### config.mk
export PLATFORM = ihp-sg13g2
export DESIGN_NAME = reduce_vector_engine_flat
export DESIGN_NICKNAME = d
export VERILOG_FILES = /design/src/rtl/reduce_vector_engine_if.sv /design/src/rtl/reduce_vector_engine.sv /design/src/flat_wrapper.sv
export SDC_FILE = /design/constraint.sdc
export NUM_CORES = 1
export LEC_CHECK = 0
export BUFFER_PORTS_ARGS = -buffer_cell sg13g2_buf_4
export CORE_ASPECT_RATIO = 2
export CORE_MARGIN = 22
export CORE_UTILIZATION = 55
export CTS_BUF_LIST = sg13g2_buf_2 sg13g2_buf_4 sg13g2_buf_8
export DETAILED_ROUTE_END_ITERATION = 12
export PLACE_DENSITY = 0.75
export REMOVE_ABC_BUFFERS = 1
export SETUP_SLACK_MARGIN = 0.5
export SLEW_MARGIN = 20
export SYNTH_ARGS = -nofsm -noshare
export SYNTH_HDL_FRONTEND = slang
export SYNTH_SLANG_ARGS = --single-unit
### constraint.sdc
create_clock -name clk -period 12.15 [get_ports clk]
set_input_delay 0.6075 -clock clk [delete_from_list [all_inputs] [get_ports clk]]
set_output_delay 0.6075 -clock clk [all_outputs]
set_load 0.05 [all_outputs]
### src/rtl/reduce_vector_engine_if.sv
// Command/result bundle between the host command decoder and the vector
// reduce engine. The decoder is the master: it drives the operands and
// the command, and receives the scalar result and status.
interface reduce_vector_engine_if #(
    parameter int BITS  = 8,
    parameter int N     = 8,
    parameter int LEN_W = 8
);
    logic                   i_en;
    logic                   i_start;
    logic [N-1:0][BITS-1:0] i_in;
    logic [LEN_W-1:0]       i_in_len;
    logic [2:0]             i_sel;
    logic                   i_signed_mode;
    logic [BITS-1:0]        o_out;
    logic                   o_done;
    logic                   o_busy;
    logic                   o_overflow;

    modport master (
        output i_en, i_start, i_in, i_in_len, i_sel, i_signed_mode,
        input  o_out, o_done, o_busy, o_overflow
    );

    modport slave (
        input  i_en, i_start, i_in, i_in_len, i_sel, i_signed_mode,
        output o_out, o_done, o_busy, o_overflow
    );
endinterface

### src/rtl/reduce_vector_engine.sv
// Multi-lane vector reduction engine. A start snapshots the operand vector
// and command, then LANES elements per enabled cycle are folded into a
// wide accumulator with the selected operator. The scalar result (wrapped
// or saturated for the sum modes) is held with done until the next start.
module reduce_vector_engine #(
    parameter int BITS  = 8,
    parameter int N     = 8,
    parameter int LANES = 2,
    parameter int LEN_W = 8
) (
    input  logic                  clk,
    input  logic                  rst_n,
    reduce_vector_engine_if.slave bus
);

    // The accumulator carries clog2(N)+1 extra bits so an exact sum of up
    // to N elements, signed or unsigned, never wraps internally.
    localparam int CLOG_N = (N > 1) ? $clog2(N) : 1;
    localparam int ACC_W  = BITS + CLOG_N + 1;
    localparam int LEN_IW = CLOG_N;
    localparam int IDX_W  = $clog2(N + LANES) + 1;

    // Result range limits expressed in accumulator width for the overflow
    // test and the saturating clamp.
    localparam logic signed [ACC_W-1:0] LIM_SMAX =
        {{(ACC_W-BITS+1){1'b0}}, {(BITS-1){1'b1}}};
    localparam logic signed [ACC_W-1:0] LIM_SMIN =
        {{(ACC_W-BITS+1){1'b1}}, {(BITS-1){1'b0}}};
    localparam logic signed [ACC_W-1:0] LIM_UMAX =
        {{(ACC_W-BITS){1'b0}}, {BITS{1'b1}}};

    typedef enum logic [1:0] {
        S_IDLE = 2'd0,
        S_RUN  = 2'd1,
        S_DONE = 2'd2
    } state_e;

    typedef enum logic [2:0] {
        OP_SUM    = 3'b000,
        OP_MAX    = 3'b001,
        OP_MIN    = 3'b010,
        OP_AND    = 3'b011,
        OP_OR     = 3'b100,
        OP_XOR    = 3'b101,
        OP_SAT    = 3'b110,
        OP_SUMALT = 3'b111
    } op_e;

    state_e                     r_state;
    logic [N-1:0][BITS-1:0]     r_in;
    op_e                        r_sel;
    logic                       r_signed;
    logic [LEN_IW-1:0]          r_len;
    logic [IDX_W-1:0]           r_idx;
    logic signed [ACC_W-1:0]    r_acc;
    logic [BITS-1:0]            r_out;
    logic                       r_done;
    logic                       r_busy;
    logic                       r_overflow;

    logic [LEN_IW-1:0]          w_start_len;
    logic signed [ACC_W-1:0]    w_start_acc;
    logic [IDX_W-1:0]           w_len_ext;
    logic [IDX_W-1:0]           w_pos;
    logic signed [ACC_W-1:0]    w_fold_acc;
    logic                       w_last;
    logic signed [ACC_W-1:0]    w_next_acc;
    op_e                        w_fin_sel;
    logic                       w_fin_signed;
    logic                       w_is_sum;
    logic                       w_range_bad;
    logic [BITS-1:0]            w_fin_out;
    logic                       w_fin_ovf;

    // Widen an element into the accumulator domain. With every element
    // extended per signed_mode, a single signed compare serves both the
    // signed and the unsigned MIN/MAX, and logic ops stay correct in the
    // low BITS.
    function automatic logic signed [ACC_W-1:0] extend(
        input logic [BITS-1:0] v,
        input logic            s
    );
        return {{(ACC_W-BITS){s & v[BITS-1]}}, v};
    endfunction

    // One reduction step of the selected operator.
    function automatic logic signed [ACC_W-1:0] combine(
        input logic signed [ACC_W-1:0] acc,
        input logic signed [ACC_W-1:0] e,
        input op_e                     op
    );
        case (op)
            OP_MAX:  return (e > acc) ? e : acc;
            OP_MIN:  return (e < acc) ? e : acc;
            OP_AND:  return acc & e;
            OP_OR:   return acc | e;
            OP_XOR:  return acc ^ e;
            default: return acc + e;
        endcase
    endfunction

    // Clamp the requested last index to the vector capacity and seed the
    // accumulator with element 0.
    always_comb begin
        if (int'(bus.i_in_len) > N - 1) begin
            w_start_len = LEN_IW'(N - 1);
        end else begin
            w_start_len = LEN_IW'(bus.i_in_len);
        end
        w_start_acc = extend(bus.i_in[0], bus.i_signed_mode);
    end

    // Fold up to LANES consecutive elements starting at idx, skipping any
    // lane that falls past the last valid element.
    always_comb begin
        w_len_ext  = {{(IDX_W-LEN_IW){1'b0}}, r_len};
        w_fold_acc = r_acc;
        w_pos      = '0;
        for (int l = 0; l < LANES; l++) begin
            w_pos = r_idx + IDX_W'(l);
            if ((w_pos <= w_len_ext) && (w_pos < IDX_W'(N))) begin
                w_fold_acc = combine(w_fold_acc,
                                     extend(r_in[w_pos[LEN_IW-1:0]], r_signed),
                                     r_sel);
            end
        end
        w_last = (r_idx + IDX_W'(LANES)) > w_len_ext;
    end

    // Final result formatting; the same logic serves a zero-length start
    // (straight from the inputs) and the last RUN step (from the snapshot).
    always_comb begin
        if (r_state == S_RUN) begin
            w_next_acc   = w_fold_acc;
            w_fin_sel    = r_sel;
            w_fin_signed = r_signed;
        end else begin
            w_next_acc   = w_start_acc;
            w_fin_sel    = op_e'(bus.i_sel);
            w_fin_signed = bus.i_signed_mode;
        end
        w_is_sum = (w_fin_sel == OP_SUM) || (w_fin_sel == OP_SAT) ||
                   (w_fin_sel == OP_SUMALT);
        if (w_fin_signed) begin
            w_range_bad = (w_next_acc > LIM_SMAX) || (w_next_acc < LIM_SMIN);
        end else begin
            w_range_bad = (w_next_acc > LIM_UMAX);
        end
        w_fin_ovf = w_is_sum && w_range_bad;
        w_fin_out = w_next_acc[BITS-1:0];
        if ((w_fin_sel == OP_SAT) && w_range_bad) begin
            if (!w_fin_signed) begin
                w_fin_out = '1;
            end else if (w_next_acc[ACC_W-1]) begin
                w_fin_out = LIM_SMIN[BITS-1:0];
            end else begin
                w_fin_out = LIM_SMAX[BITS-1:0];
            end
        end
    end

    // Control FSM with registered status and result; en low freezes it all.
    always_ff @(posedge clk or negedge rst_n) begin
        if (!rst_n) begin
            r_state    <= S_IDLE;
            r_in       <= '0;
            r_sel      <= OP_SUM;
            r_signed   <= 1'b0;
            r_len      <= '0;
            r_idx      <= '0;
            r_acc      <= '0;
            r_out      <= '0;
            r_done     <= 1'b0;
            r_busy     <= 1'b0;
            r_overflow <= 1'b0;
        end else if (bus.i_en) begin
            case (r_state)
                S_IDLE, S_DONE: begin
                    if (bus.i_start) begin
                        r_in     <= bus.i_in;
                        r_sel    <= op_e'(bus.i_sel);
                        r_signed <= bus.i_signed_mode;
                        r_len    <= w_start_len;
                        r_acc    <= w_start_acc;
                        r_idx    <= IDX_W'(1);
                        if (w_start_len == '0) begin
                            r_state    <= S_DONE;
                            r_out      <= w_fin_out;
                            r_overflow <= w_fin_ovf;
                            r_done     <= 1'b1;
                            r_busy     <= 1'b0;
                        end else begin
                            r_state    <= S_RUN;
                            r_overflow <= 1'b0;
                            r_done     <= 1'b0;
                            r_busy     <= 1'b1;
                        end
                    end
                end
                S_RUN: begin
                    r_acc <= w_fold_acc;
                    r_idx <= r_idx + IDX_W'(LANES);
                    if (w_last) begin
                        r_state    <= S_DONE;
                        r_out      <= w_fin_out;
                        r_overflow <= w_fin_ovf;
                        r_done     <= 1'b1;
                        r_busy     <= 1'b0;
                    end
                end
                default: begin
                    r_state <= S_IDLE;
                    r_done  <= 1'b0;
                    r_busy  <= 1'b0;
                end
            endcase
        end
    end

    assign bus.o_out      = r_out;
    assign bus.o_done     = r_done;
    assign bus.o_busy     = r_busy;
    assign bus.o_overflow = r_overflow;

endmodule

### src/flat_wrapper.sv
// flat-port wrapper written by rule: the top's interface ports become plain ports
module reduce_vector_engine_flat 
#(
    parameter int BITS  = 8,
    parameter int N     = 8,
    parameter int LANES = 2,
    parameter int LEN_W = 8
)
  (clk, rst_n, bus_i_en, bus_i_start, bus_i_in, bus_i_in_len, bus_i_sel, bus_i_signed_mode, bus_o_out, bus_o_done, bus_o_busy, bus_o_overflow);
  reduce_vector_engine_if #(.BITS(BITS), .N(N), .LEN_W(LEN_W)) bus_i ();
  input  logic clk;
  input  logic rst_n;
  input wire logic [$bits(bus_i.i_en)-1:0] bus_i_en;
  input wire logic [$bits(bus_i.i_start)-1:0] bus_i_start;
  input wire logic [$bits(bus_i.i_in)-1:0] bus_i_in;
  input wire logic [$bits(bus_i.i_in_len)-1:0] bus_i_in_len;
  input wire logic [$bits(bus_i.i_sel)-1:0] bus_i_sel;
  input wire logic [$bits(bus_i.i_signed_mode)-1:0] bus_i_signed_mode;
  output wire logic [$bits(bus_i.o_out)-1:0] bus_o_out;
  output wire logic [$bits(bus_i.o_done)-1:0] bus_o_done;
  output wire logic [$bits(bus_i.o_busy)-1:0] bus_o_busy;
  output wire logic [$bits(bus_i.o_overflow)-1:0] bus_o_overflow;
  assign bus_i.i_en = bus_i_en;
  assign bus_i.i_start = bus_i_start;
  assign bus_i.i_in = bus_i_in;
  assign bus_i.i_in_len = bus_i_in_len;
  assign bus_i.i_sel = bus_i_sel;
  assign bus_i.i_signed_mode = bus_i_signed_mode;
  assign bus_o_out = bus_i.o_out;
  assign bus_o_done = bus_i.o_done;
  assign bus_o_busy = bus_i.o_busy;
  assign bus_o_overflow = bus_i.o_overflow;
  reduce_vector_engine #(.BITS(BITS), .N(N), .LANES(LANES), .LEN_W(LEN_W)) u_core (.clk(clk), .rst_n(rst_n), .bus(bus_i));
endmodule
Word-level counts from Yosys, hierarchy flattened:

Index checks and enable logic that the tools add are counted.

* $add $sub $neg: 4
* order comparisons: 15
* equality and inequality tests: 12
* multiplexer cells: 44
* bitwise gates (word level): 9
* reduce and logical (&&, ||, !) cells: 17

Operators with widths (number)
* 12-bit one-hot mux with 5 select lines: 2
* 12-bit two-way mux: 8
* 8-bit two-way mux: 8
* 8-bit binary-select mux with 3-bit select: 2
* 12-bit by 9-bit adder with 12-bit output: 2
* 12-bit by 9-bit AND with 12-bit output: 2
* 9-bit by 12-bit > comparator with 1-bit output: 2
* 9-bit by 12-bit less-than comparator with 1-bit output: 2
* 12-bit by 9-bit bitwise OR with 12-bit output: 2
* 12-bit one-hot mux with 2 select lines: 1
* 12-bit by 9-bit XOR with 12-bit output: 2
* 8-bit one-hot mux with 2 select lines: 1
* 3-bit == test, second input constant: 4
* 12-bit by 8-bit > comparator with 1-bit output, second input constant: 1
* 12-bit by 9-bit > comparator with 1-bit output, second input constant: 1
* 12-bit by 8-bit less-than comparator with 1-bit output, second input constant: 1
* 1-bit two-way mux: 11
* 5-bit by 3-bit less-or-equal comparator with 1-bit output: 2
* 5-bit by 4-bit less-than comparator with 1-bit output, second input constant: 2
* 5-bit one-hot mux with 2 select lines: 1
* 3-bit AND reduction: 3
* 8-bit by 3-bit > comparator with 1-bit output, second input constant: 1
* 3-bit by 4-bit less-than comparator with 1-bit output, second input constant: 2
* 3-bit by 2-bit == test with 1-bit output, second input constant: 2
* 22 further kinds: 36

* flip-flop bits (word level): 101

Logic depth before layout (Yosys ltp):

Gate-level depths: netlist of the first run.

* depth after elaboration: 20
* depth in mapped cells: 30
* mapped depth without buffers: 20

Worst setup path before layout of the first run:

No wires, ideal clock.

* kind: flip-flop to flip-flop
* start: reg u_core.r_idx[0]
* end: reg u_core.r_out[1], in the netlist u_core.bus.o_out[1]
* arrival: 3742 ps
* required time: 12031 ps
* slack: 8289 ps
* stages on the path, launching flop included: 27
* clock period less this slack: 3861 ps
* cells stage by stage: dfrbpq_1 -> buf_8 -> buf_16 -> mux2_1 -> mux4_1 -> buf_4 -> a21o_1 -> and4_1 -> buf_8 -> nor4_1 -> nor3_2 -> a221oi_1 -> a221oi_1 -> or4_1 -> buf_4 -> a221oi_1 -> or4_1 -> a221oi_1 -> a221oi_1 -> mux2_2 -> a221oi_1 -> nand4_1 -> nor4_2 -> or4_1 -> buf_8 -> o21ai_1 -> a21o_1

* cells in the longest elaborated chain, start to end: 20
* elaborated cells on any way between the ends: 51

RTL lines
* from (decl): RTL line reduce_vector_engine.sv:54 `logic [IDX_W-1:0] r_idx;`
* from (signal assigned): RTL line reduce_vector_engine.sv:202 `r_idx <= r_idx + IDX_W'(LANES);`
* 8-bit binary-select mux with 3-bit select: RTL line reduce_vector_engine.sv:123 `extend(r_in[w_pos[LEN_IW-1:0]], r_signed),`
* 8-bit two-way mux (not written as such): RTL line reduce_vector_engine.sv:123
* 1-bit AND: RTL line reduce_vector_engine.sv:83 `return {{(ACC_W-BITS){s & v[BITS-1]}}, v};`
* 9-bit by 12-bit less-than comparator with 1-bit output / 9-bit by 12-bit > comparator with 1-bit output (equally long branches): RTL line reduce_vector_engine.sv:94, reduce_vector_engine.sv:93
* 12-bit two-way mux (on tied branches): RTL line reduce_vector_engine.sv:94, reduce_vector_engine.sv:93
* 12-bit one-hot mux with 5 select lines: RTL line reduce_vector_engine.sv:92 `case (op)`
* 12-bit two-way mux: RTL line reduce_vector_engine.sv:121 `if ((w_pos <= w_len_ext) && (w_pos < IDX_W'(N))) begin`
* 9-bit by 12-bit less-than comparator with 1-bit output / 9-bit by 12-bit > comparator with 1-bit output (equally long branches): RTL line reduce_vector_engine.sv:94, reduce_vector_engine.sv:93
* [... 4 more ...]
* 12-bit by 8-bit > comparator with 1-bit output / 12-bit by 8-bit less-than comparator with 1-bit output (equally long branches): RTL line reduce_vector_engine.sv:145 `w_range_bad = (w_next_acc > LIM_SMAX) || (w_next_acc < LIM_SMIN);`
* 1-bit logical OR: RTL line reduce_vector_engine.sv:145
* 1-bit two-way mux: RTL line reduce_vector_engine.sv:144 `if (w_fin_signed) begin`
* 1-bit logical AND: RTL line reduce_vector_engine.sv:151 `if ((w_fin_sel == OP_SAT) && w_range_bad) begin`
* 8-bit two-way mux: RTL line reduce_vector_engine.sv:151
* 8-bit two-way mux: RTL line reduce_vector_engine.sv:186 `if (w_start_len == '0) begin`
* 8-bit two-way mux: RTL line reduce_vector_engine.sv:179 `if (bus.i_start) begin`
* 8-bit one-hot mux with 2 select lines: RTL line reduce_vector_engine.sv:177 `case (r_state)`
* to (signal assigned): RTL line reduce_vector_engine.sv:188 `r_out <= w_fin_out;`
* to (signal assigned): RTL line reduce_vector_engine.sv:205 `r_out <= w_fin_out;`
* to (decl): RTL line reduce_vector_engine.sv:56 `logic [BITS-1:0] r_out;`

Several ways; a longest one is shown, not always the timed one. The select of a mux whose other input is x is not followed.
A chain may end at the register's enable or synchronous reset.

Worst setup path in the final report of the first run:

* start: reg u_core.r_idx[0]
* end: reg u_core.r_out[4], in the netlist u_core.bus.o_out[4]

Same word-level chain as after synthesis.

==> out/qor.yml, run 1 <==
drv_slew: 0
vias: 10300
critPathMaxStageDelay_ns: 0.46
synthDistinctLibCells: 39
grt_usage: 0.117
routedWlPerCell_um: 32.7
portBuffers: 90
cts_tree: "done"
hold_class: "register to register"
clk_path_buf_depth: 3
crit_fanout: 8
pin_count: 91
min_period_ns: 5.66
fmax_ghz: 0.177
gr-total-overflow: 0
end_kind: "register"
route.layer.metal2.wl_um: 22400
cts_post_setup_buffers_inserted: 0
grt_max_degree: 9
drive_gt1_frac: 0.0961
core_area_um2: 31500
synthFlopType: "dfrbpq_1"
start_util: 0.561
cts_buffers: 25
dpl.hpwl_um: 37100
antenna-diode-count: 0
clk_pin_slew_ns: 0.03
synth_area_um2: 17700
setup_viol: 0
max_slew_margin: 0.775
syn_area_per_cell_um2: 14.1
grt_pass1_wl_um: 68000
path_buf_inv: 5
synth-seq-cells: 99
viasPerCell: 7.58
seq_area_frac_synth: 0.274
wl_metal3_um: 15400
grt_pass1_vias: 9548
htreeDepth: 4
hold_violations: 0
yosysWarnings: 1
rsz0062_at_grt: "false"
worstSetupPathType: "register to register"
clock_sinks: 99
syn_inst: 1256
finalNetCount: 1442
synthToLayoutAreaGrowth_pct: 8.29
num_tap_cells: 0
insertion_delay_ns: 0.25
antenna_left: 0
crit_family: "simple AND/OR/NAND/NOR gates"
postCtsResizedCells: 0
rows: 66
cpMostUsedCell: "buf_1"
worst_pin_slew_ns: 0.564
cts_hold_buf: 0
finClkSkew_ns: 0.00938
outcome: "finished, final reports clean"
die_area_um2: 50800
drt_iter0_drc: 994
cp_slowest_cell: "nand4_1"
dr_wl_metal4_um: 6750
layout_setup_ws_ns: 6.49
dr.pass1.iters: 5
tns_ns: 0
arrival_ns: 5.79
antenna_found_initial: 0
die_h_um: 298
start_kind: "register"
layout_commonest_cell: "o21ai_1"
drv_fanout: 0
layout_common_cells: "o21ai_1, nand2_1, buf_1"
cts-root-buf: "buf_8"
period_share: 0.466
routabilityCongestion: 0.591
cap_violations: 0
required_ns: 12.28
dieWidth_um: 171
drc: 0
fin_hold_ws_ns: 0.303
wl_um: 44600
dp_slack_ns: 6.67
-- cells by family after synthesis --
family | Yosys count | synth area share
mux | 144 | 0.178
compound gates | 332 | 0.195
simple gates | 489 | 0.247
xor+xnor | 24 | 0.0197
flops | 99 | 0.274
buf+inv | 168 | 0.0860
-- Yosys cell counts, types with 11 or more instances --
library cell  number  share of area
inv_1             36          0.011
a21o_1            35          0.025
o21ai_1          134          0.069
a221oi_1          42          0.034
nor2b_1           13         0.0067
nor4_1            11         0.0068
mux2_1           116           0.12
and2_1            31          0.016
nand2b_1          19         0.0097
mux4_1            27          0.058
nand4_1           20          0.012
nand3_1           57          0.029
a21oi_1           85          0.044
and3_1            11         0.0079
buf_1             77          0.032
dfrbpq_1          99           0.27
a22oi_1           31          0.019
or4_1             14          0.011
nand2_1          120          0.049
nor3_1            42          0.022
xnor2_1           20          0.016
buf_2             33          0.017
buf_8             11          0.015
nor2_1           112          0.046
-- metal layers --
metal   GRT usage  up-vias  share of wire
Metal1          -     4865              -
Metal2      0.328     4745           0.50
Metal3      0.139      717           0.35
Metal4     0.0258        2           0.15
Metal5          0        -        0.00020
-- sequential cells by signal, summed over array words and instances, names as in the netlist --
name                   cells
u_core.bus.o_busy          1
u_core.bus.o_out           8
u_core.bus.o_overflow      1
u_core.r_acc              12
u_core.r_idx               5
u_core.r_in               64
u_core.r_len               3
u_core.r_sel               3
u_core.r_signed            1
u_core.r_state             1
-- final timing paths --
path                                         end                  start  slack (ns)  cells after the start
max in group asynchronous       u_core.r_acc[11]                  rst_n       10.56                      5
hold / removal             u_core.bus.o_overflow  u_core.bus.o_overflow        0.30                      2
setup / recovery             u_core.bus.o_out[4]        u_core.r_idx[0]        6.49                     25
min in group asynchronous        u_core.r_in[17]                  rst_n        0.57                      1
hold reg to reg            u_core.bus.o_overflow  u_core.bus.o_overflow        0.30                      2
setup reg to reg             u_core.bus.o_out[4]        u_core.r_idx[0]        6.49                     25
-- metrics by stage --
| step | std cells | utilization | cell area [µm²] |
|---|---|---|---|
| global route | 1363 | 0.608 | 19100 |
| CTS | 1363 | 0.608 | 19100 |
| detailed placement | 1335 | 0.589 | 18500 |
| global placement | 1335 | 0.589 | 18500 |
| finish | 1363 | 0.608 | 19100 |
| floorplan | 1126 | - | 16400 |
-- tightest hold or removal path, stage by stage, from the launching register on --
cell,delay [ns]
dfrbpq_1,0.19
nand2_1,0.04
o21ai_1,0.04
-- layout make-up --
cell class                      instances  area, µm²
Sequential cell                        99       4850
Multi-Input combinational cell        989      11300
Inverter                               38        210
Clock buffer                           25        590
Timing Repair Buffer                  209       2170
Fill cell                            1723      12300
Clock inverter                          3       16.3
Power of run 1 is left out: the tool's default activity adds up to more than one toggle a clock period on the data nets, which glitch-free logic cannot reach.
==> inputs of run 2 (changes only) <==
- PLACE_DENSITY: 0.75 -> 0.78
- clock period: 12.15 -> 4.6 ns (I/O delays scaled with it)
==> out/qor.yml, run 2 (same netlist as run 1, synthesis figures left out) <==
clock_sinks: 99  # unchanged
layout_setup_ws_ns: 0.207  # -6.28 ns
layout_commonest_cell: "buf_1"
cts_tree: "done"
viasPerCell: 7.53  # -0.60%
drc: 0  # unchanged
grt_usage: 0.126  # +0.00857
seq_area_um2: 4850  # about the same
largest_register: "u_core.r_in"
rows: 66  # unchanged
fmax_ghz: 0.228  # +29%
core_area_um2: 31500  # unchanged
arrival_ns: 4.52  # -1.27 ns
pin_count: 91  # unchanged
holdCritStartpoint: "bus_i_in[16]"
worstSetupPathType: "register to register"
dp_slack_ns: 0.100  # -6.57 ns
cts_buffers: 25  # unchanged
cts_hold_buf: 0  # unchanged
antenna-diode-count: 0  # unchanged
cap_violations: 0  # unchanged
r2r_slack_ns: 0.21  # -6.28 ns
crit_fanout: 7  # -1
antenna_found_initial: 0  # unchanged
clk_path_buf_depth: 3  # unchanged
portBuffers: 90  # unchanged
reg2reg_from: "u_core.r_idx[0]"
route.layer.metal2.wl_um: 23700  # +6.0%
vias: 11300  # +9.4%
finClkSkew_ns: 0.00786  # -0.00151 ns
max_slew_margin: 0.785  # +0.0101
required_ns: 4.73  # -7.55 ns
crit_family: "simple AND/OR/NAND/NOR gates"
setup_viol: 0  # unchanged
grt_pass1_vias: 10200  # +6.4%
hold_class: "input port to register"
startpoint: "u_core.r_idx[0]"
routabilityCongestion: 0.610  # +3.3%
stdcell_count: 1500  # +10%
placed_cells: 1376  # +3.1%
drv_fanout: 0  # unchanged
drt_iter0_drc: 1257  # +26%
fill_cells: 1587  # -7.9%
min_period_ns: 4.39  # -1.27 ns
htreeDepth: 4  # unchanged
end_kind: "register"
path_buf_inv: 7  # +2
clk_pin_slew_ns: 0.03  # about the same
dieWidth_um: 171  # unchanged
layout_common_cells: "buf_1, o21ai_1, nand2_1"
finalNetCount: 1579  # +9.5%
dr_wl_metal4_um: 9430  # +40%
drive_gt1_frac: 0.131  # +0.0346
start_kind: "register"
gr-total-overflow: 0  # unchanged
routedWlPerCell_um: 32.7  # about the same
dpl.hpwl_um: 38000  # +2.4%
grt_pass1_wl_um: 72700  # +7.0%
critPathMaxStageDelay_ns: 0.28  # -0.18 ns
grt_max_degree: 9  # unchanged
die_area_um2: 50800  # unchanged
cp_slowest_cell: "mux4_1"
dr.pass1.iters: 5  # unchanged
cts-root-buf: "buf_8"
die_h_um: 298  # unchanged
worst_pin_slew_ns: 0.539  # -0.0252 ns
fin_util: 0.653  # +0.0451
antenna_left: 0  # unchanged
multiInputGateArea_um2: 11400  # +0.63%
insertion_delay_ns: 0.25  # about the same
synthToLayoutAreaGrowth_pct: 16.3
wl_metal3_um: 15800  # +2.4%
hold_violations: 0  # unchanged
outcome: "finished, final reports clean"
rsz0062_at_grt: "true"
largest_reg_flops: 64  # unchanged
drv_slew: 0  # unchanged
num_tap_cells: 0  # unchanged
period_share: 0.955  # +0.489
wl_um: 49000  # +9.9%
start_util: 0.561  # unchanged
[run 2: per-layer routing]
metal   GRT usage  share of wire
Metal2      0.345           0.48
Metal3      0.138           0.32
Metal4     0.0487           0.19
Metal5          0         0.0012
[run 2: area by class of cell]
type / instances / area share
clock inverter: 3 / 0.000794
multi-input combinational: 989 / 0.553
clock buffer: 25 / 0.0287
timing repair buffer: 346 / 0.171
inverter: 38 / 0.0102
sequential: 99 / 0.236
[run 2: repair_timing]
| item | CTS | global route |
|---|---|---|
| gates resized for setup | 32 | 24 |
| pin swaps | 35 | 41 |
| setup buffers | 59 | 37 |
| setup endpoints to repair | 19 | 20 |
[run 2: final timing paths]
check	end	depth (start not counted)
min reg2reg	u_core.bus.o_overflow	2
max reg2reg	u_core.bus.o_out[1]	27
max in group asynchronous	u_core.r_in[10]	4
max	u_core.bus.o_out[1]	27
min	u_core.r_in[16]	2
min in group asynchronous	u_core.r_in[18]	1
[run 2: metrics by stage]
step | hold slack (ns) | cell area, µm² | TNS, ns
after floorplan | 0.276 | 16400 | -1.87
after CTS | 0.150 | 20100 | 0
after global placement | 0.289 | 18900 | 0
after global routing | 0.139 | 20600 | 0
final | 0.166 | 20600 | 0
after detailed placement | 0.298 | 18900 | 0
Power of run 2 is left out for the same reason.
==> inputs of run 3 (changes only) <==
- CELL_PAD_IN_SITES_DETAIL_PLACEMENT: unset -> 2
- CELL_PAD_IN_SITES_GLOBAL_PLACEMENT: unset -> 2
- CORE_UTILIZATION: 55 -> 37
- CTS_BUF_LIST: sg13g2_buf_2 sg13g2_buf_4 sg13g2_buf_8 -> sg13g2_buf_8
- PLACE_DENSITY: 0.78 -> 0.8
==> out/qor.yml, run 3 (same netlist as run 1, synthesis figures left out) <==
outcome: "finished, violations left"
violations: "max-fanout violations, negative setup slack"
reg2reg_from: "u_core.r_idx[0]"
required_ns: 4.73  # about the same
dr.pass1.iters: 5  # unchanged
cts_buffers: 17  # -32%
start_util: 0.375  # -0.187
die_area_um2: 70100  # +38%
end_kind: "register"
tns_ns: -1.23  # -1.23 ns
stdcell_count: 1619  # +7.9%
synthToLayoutAreaGrowth_pct: 22.2
critPathMaxStageDelay_ns: 0.27  # about the same
rsz0062_at_grt: "true"
max_slew_margin: 0.768  # -0.0175
worst_pin_slew_ns: 0.583  # +0.0438 ns
cts_tree: "done"
clk_pin_slew_ns: 0.04  # about the same
grt_pass1_vias: 11500  # +13%
dr_wl_metal4_um: 12900  # +37%
routedWlPerCell_um: 47.3  # +45%
portBuffers: 90  # unchanged
layout_commonest_cell: "buf_1"
drc: 0  # unchanged
worstSetupPathType: "register to register"
drv_fanout: 1  # +1
crit_cells: 32  # +19%
drt_iter0_drc: 1324  # +5.3%
largest_register: "u_core.r_in"
grt_pass1_wl_um: 97300  # +34%
die_h_um: 353  # +19%
route.layer.metal2.wl_um: 40200  # +69%
drv_slew: 0  # unchanged
drive_gt1_frac: 0.160  # +0.0293
worstHoldEndpoint: "u_core.r_in[48]"
gr-total-overflow: 0  # unchanged
holdCritStartpoint: "bus_i_in[48]"
min_period_ns: 4.76  # +0.369 ns
insertion_delay_ns: 0.25  # about the same
finClkSkew_ns: 0.0118  # +0.00391 ns
cpMostUsedCell: "buf_2"
period_share: 1.04  # +0.0801
core_area_um2: 47200  # +50%
antenna_found_initial: 0  # unchanged
dpl.hpwl_um: 50400  # +33%
hold_class: "input port to register"
path_buf_inv: 12  # +5
crit_family: "simple AND/OR/NAND/NOR gates"
fmax_ghz: 0.210  # -7.7%
r2r_end: "u_core.bus.o_out[7]"
vias: 12900  # +15%
grt_usage: 0.125  # -0.000700
dieWidth_um: 199  # +16%
layout_setup_ws_ns: -0.161  # -0.369 ns
cts_hold_buf: 0  # unchanged
pin_count: 91  # unchanged
antenna-diode-count: 0  # unchanged
arrival_ns: 4.89  # +0.37 ns
crit_fanout: 7  # unchanged
htreeDepth: 4  # unchanged
hold_violations: 0  # unchanged
clock_sinks: 99  # unchanged
start_kind: "register"
num_tap_cells: 0  # unchanged
rows: 81  # +23%
ff2ff_path_depth: 32  # +19%
r2r_slack_ns: -0.16  # -0.37 ns
placed_cells: 1399  # +1.7%
cts-root-buf: "buf_8"
holdPathStages: 2  # unchanged
cap_violations: 0  # unchanged
setup_viol: 11  # +11
startpoint: "u_core.r_idx[0]"
routabilityCongestion: 0.544  # -11%
largest_reg_flops: 64  # unchanged
finalNetCount: 1688  # +6.9%
antenna_left: 0  # unchanged
clk_path_buf_depth: 2  # -1
cp_slowest_cell: "mux4_1"
grt_max_degree: 17  # +8
wl_um: 76500  # +56%
layout_common_cells: "buf_1, o21ai_1, nand2_1"
wl_metal3_um: 23400  # +48%
viasPerCell: 8.00  # +6.2%
==> run 3: layer usage <==
metal / part of all wire / global-route usage
Metal3: 0.31 / 0.130
Metal5: 0.00033 / 0
Metal4: 0.17 / 0.0299
Metal2: 0.53 / 0.370
==> run 3: final cells by class <==
cell class / count / area, µm²
fillers: 3146 / 25600
multi-input cells: 989 / 11500
flip-flops and latches: 99 / 4850
repair buffers: 463 / 4520
clock buffers: 17 / 401
inverters: 38 / 212
clock inverters: 13 / 70.8
==> run 3: per-stage QoR <==
stage | worst slack (ns) | hold slack [ns] | instance area (µm²) | utilization
3_5_place_dp | -0.185 | 0.285 | 19100 | 0.404
4_1_cts | 0.387 | 0.149 | 21000 | 0.444
5_1_grt | -0.474 | 0.134 | 21600 | 0.458
2_1_floorplan | -0.260 | 0.276 | 16400 | -
6_report | -0.161 | 0.177 | 21600 | 0.458
3_3_place_gp | 0.00536 | 0.281 | 19100 | 0.404
==> run 3: repair_timing <==
| action | CTS | global route |
|---|---|---|
| setup endpoints to repair | 21 | 21 |
| pin swaps | 85 | 65 |
| gates resized for setup | 66 | 54 |
| setup buffers | 140 | 50 |
| hold endpoints to repair | 0 | 0 |
==> run 3: worst max-delay path by stage <==
stage / endpoint / slack [ns]
final: u_core.bus.o_out[7] / -0.16
after global routing: u_core.bus.o_out[7] / -0.47
after CTS: u_core.bus.o_out[1] / 0.39
after detailed placement: u_core.bus.o_out[1] / -0.18
after global placement: u_core.bus.o_out[7] / 0.005
after floorplan: u_core.bus.o_out[1] / -0.26
==> run 3: worst reg2reg max path, delay by kind of cell (launching register included) <==
| kind | cells | stage delay (ns) |
|---|---|---|
| AND/OR/NAND/NOR | 11 | 1.50 |
| buffers and inverters | 12 | 1.37 |
| AO/OA/AOI/OAI | 6 | 0.95 |
| multiplexers | 2 | 0.44 |
| flip-flops | 1 | 0.26 |
| XOR/XNOR | 1 | 0.14 |
Power of run 3 is left out for the same reason.
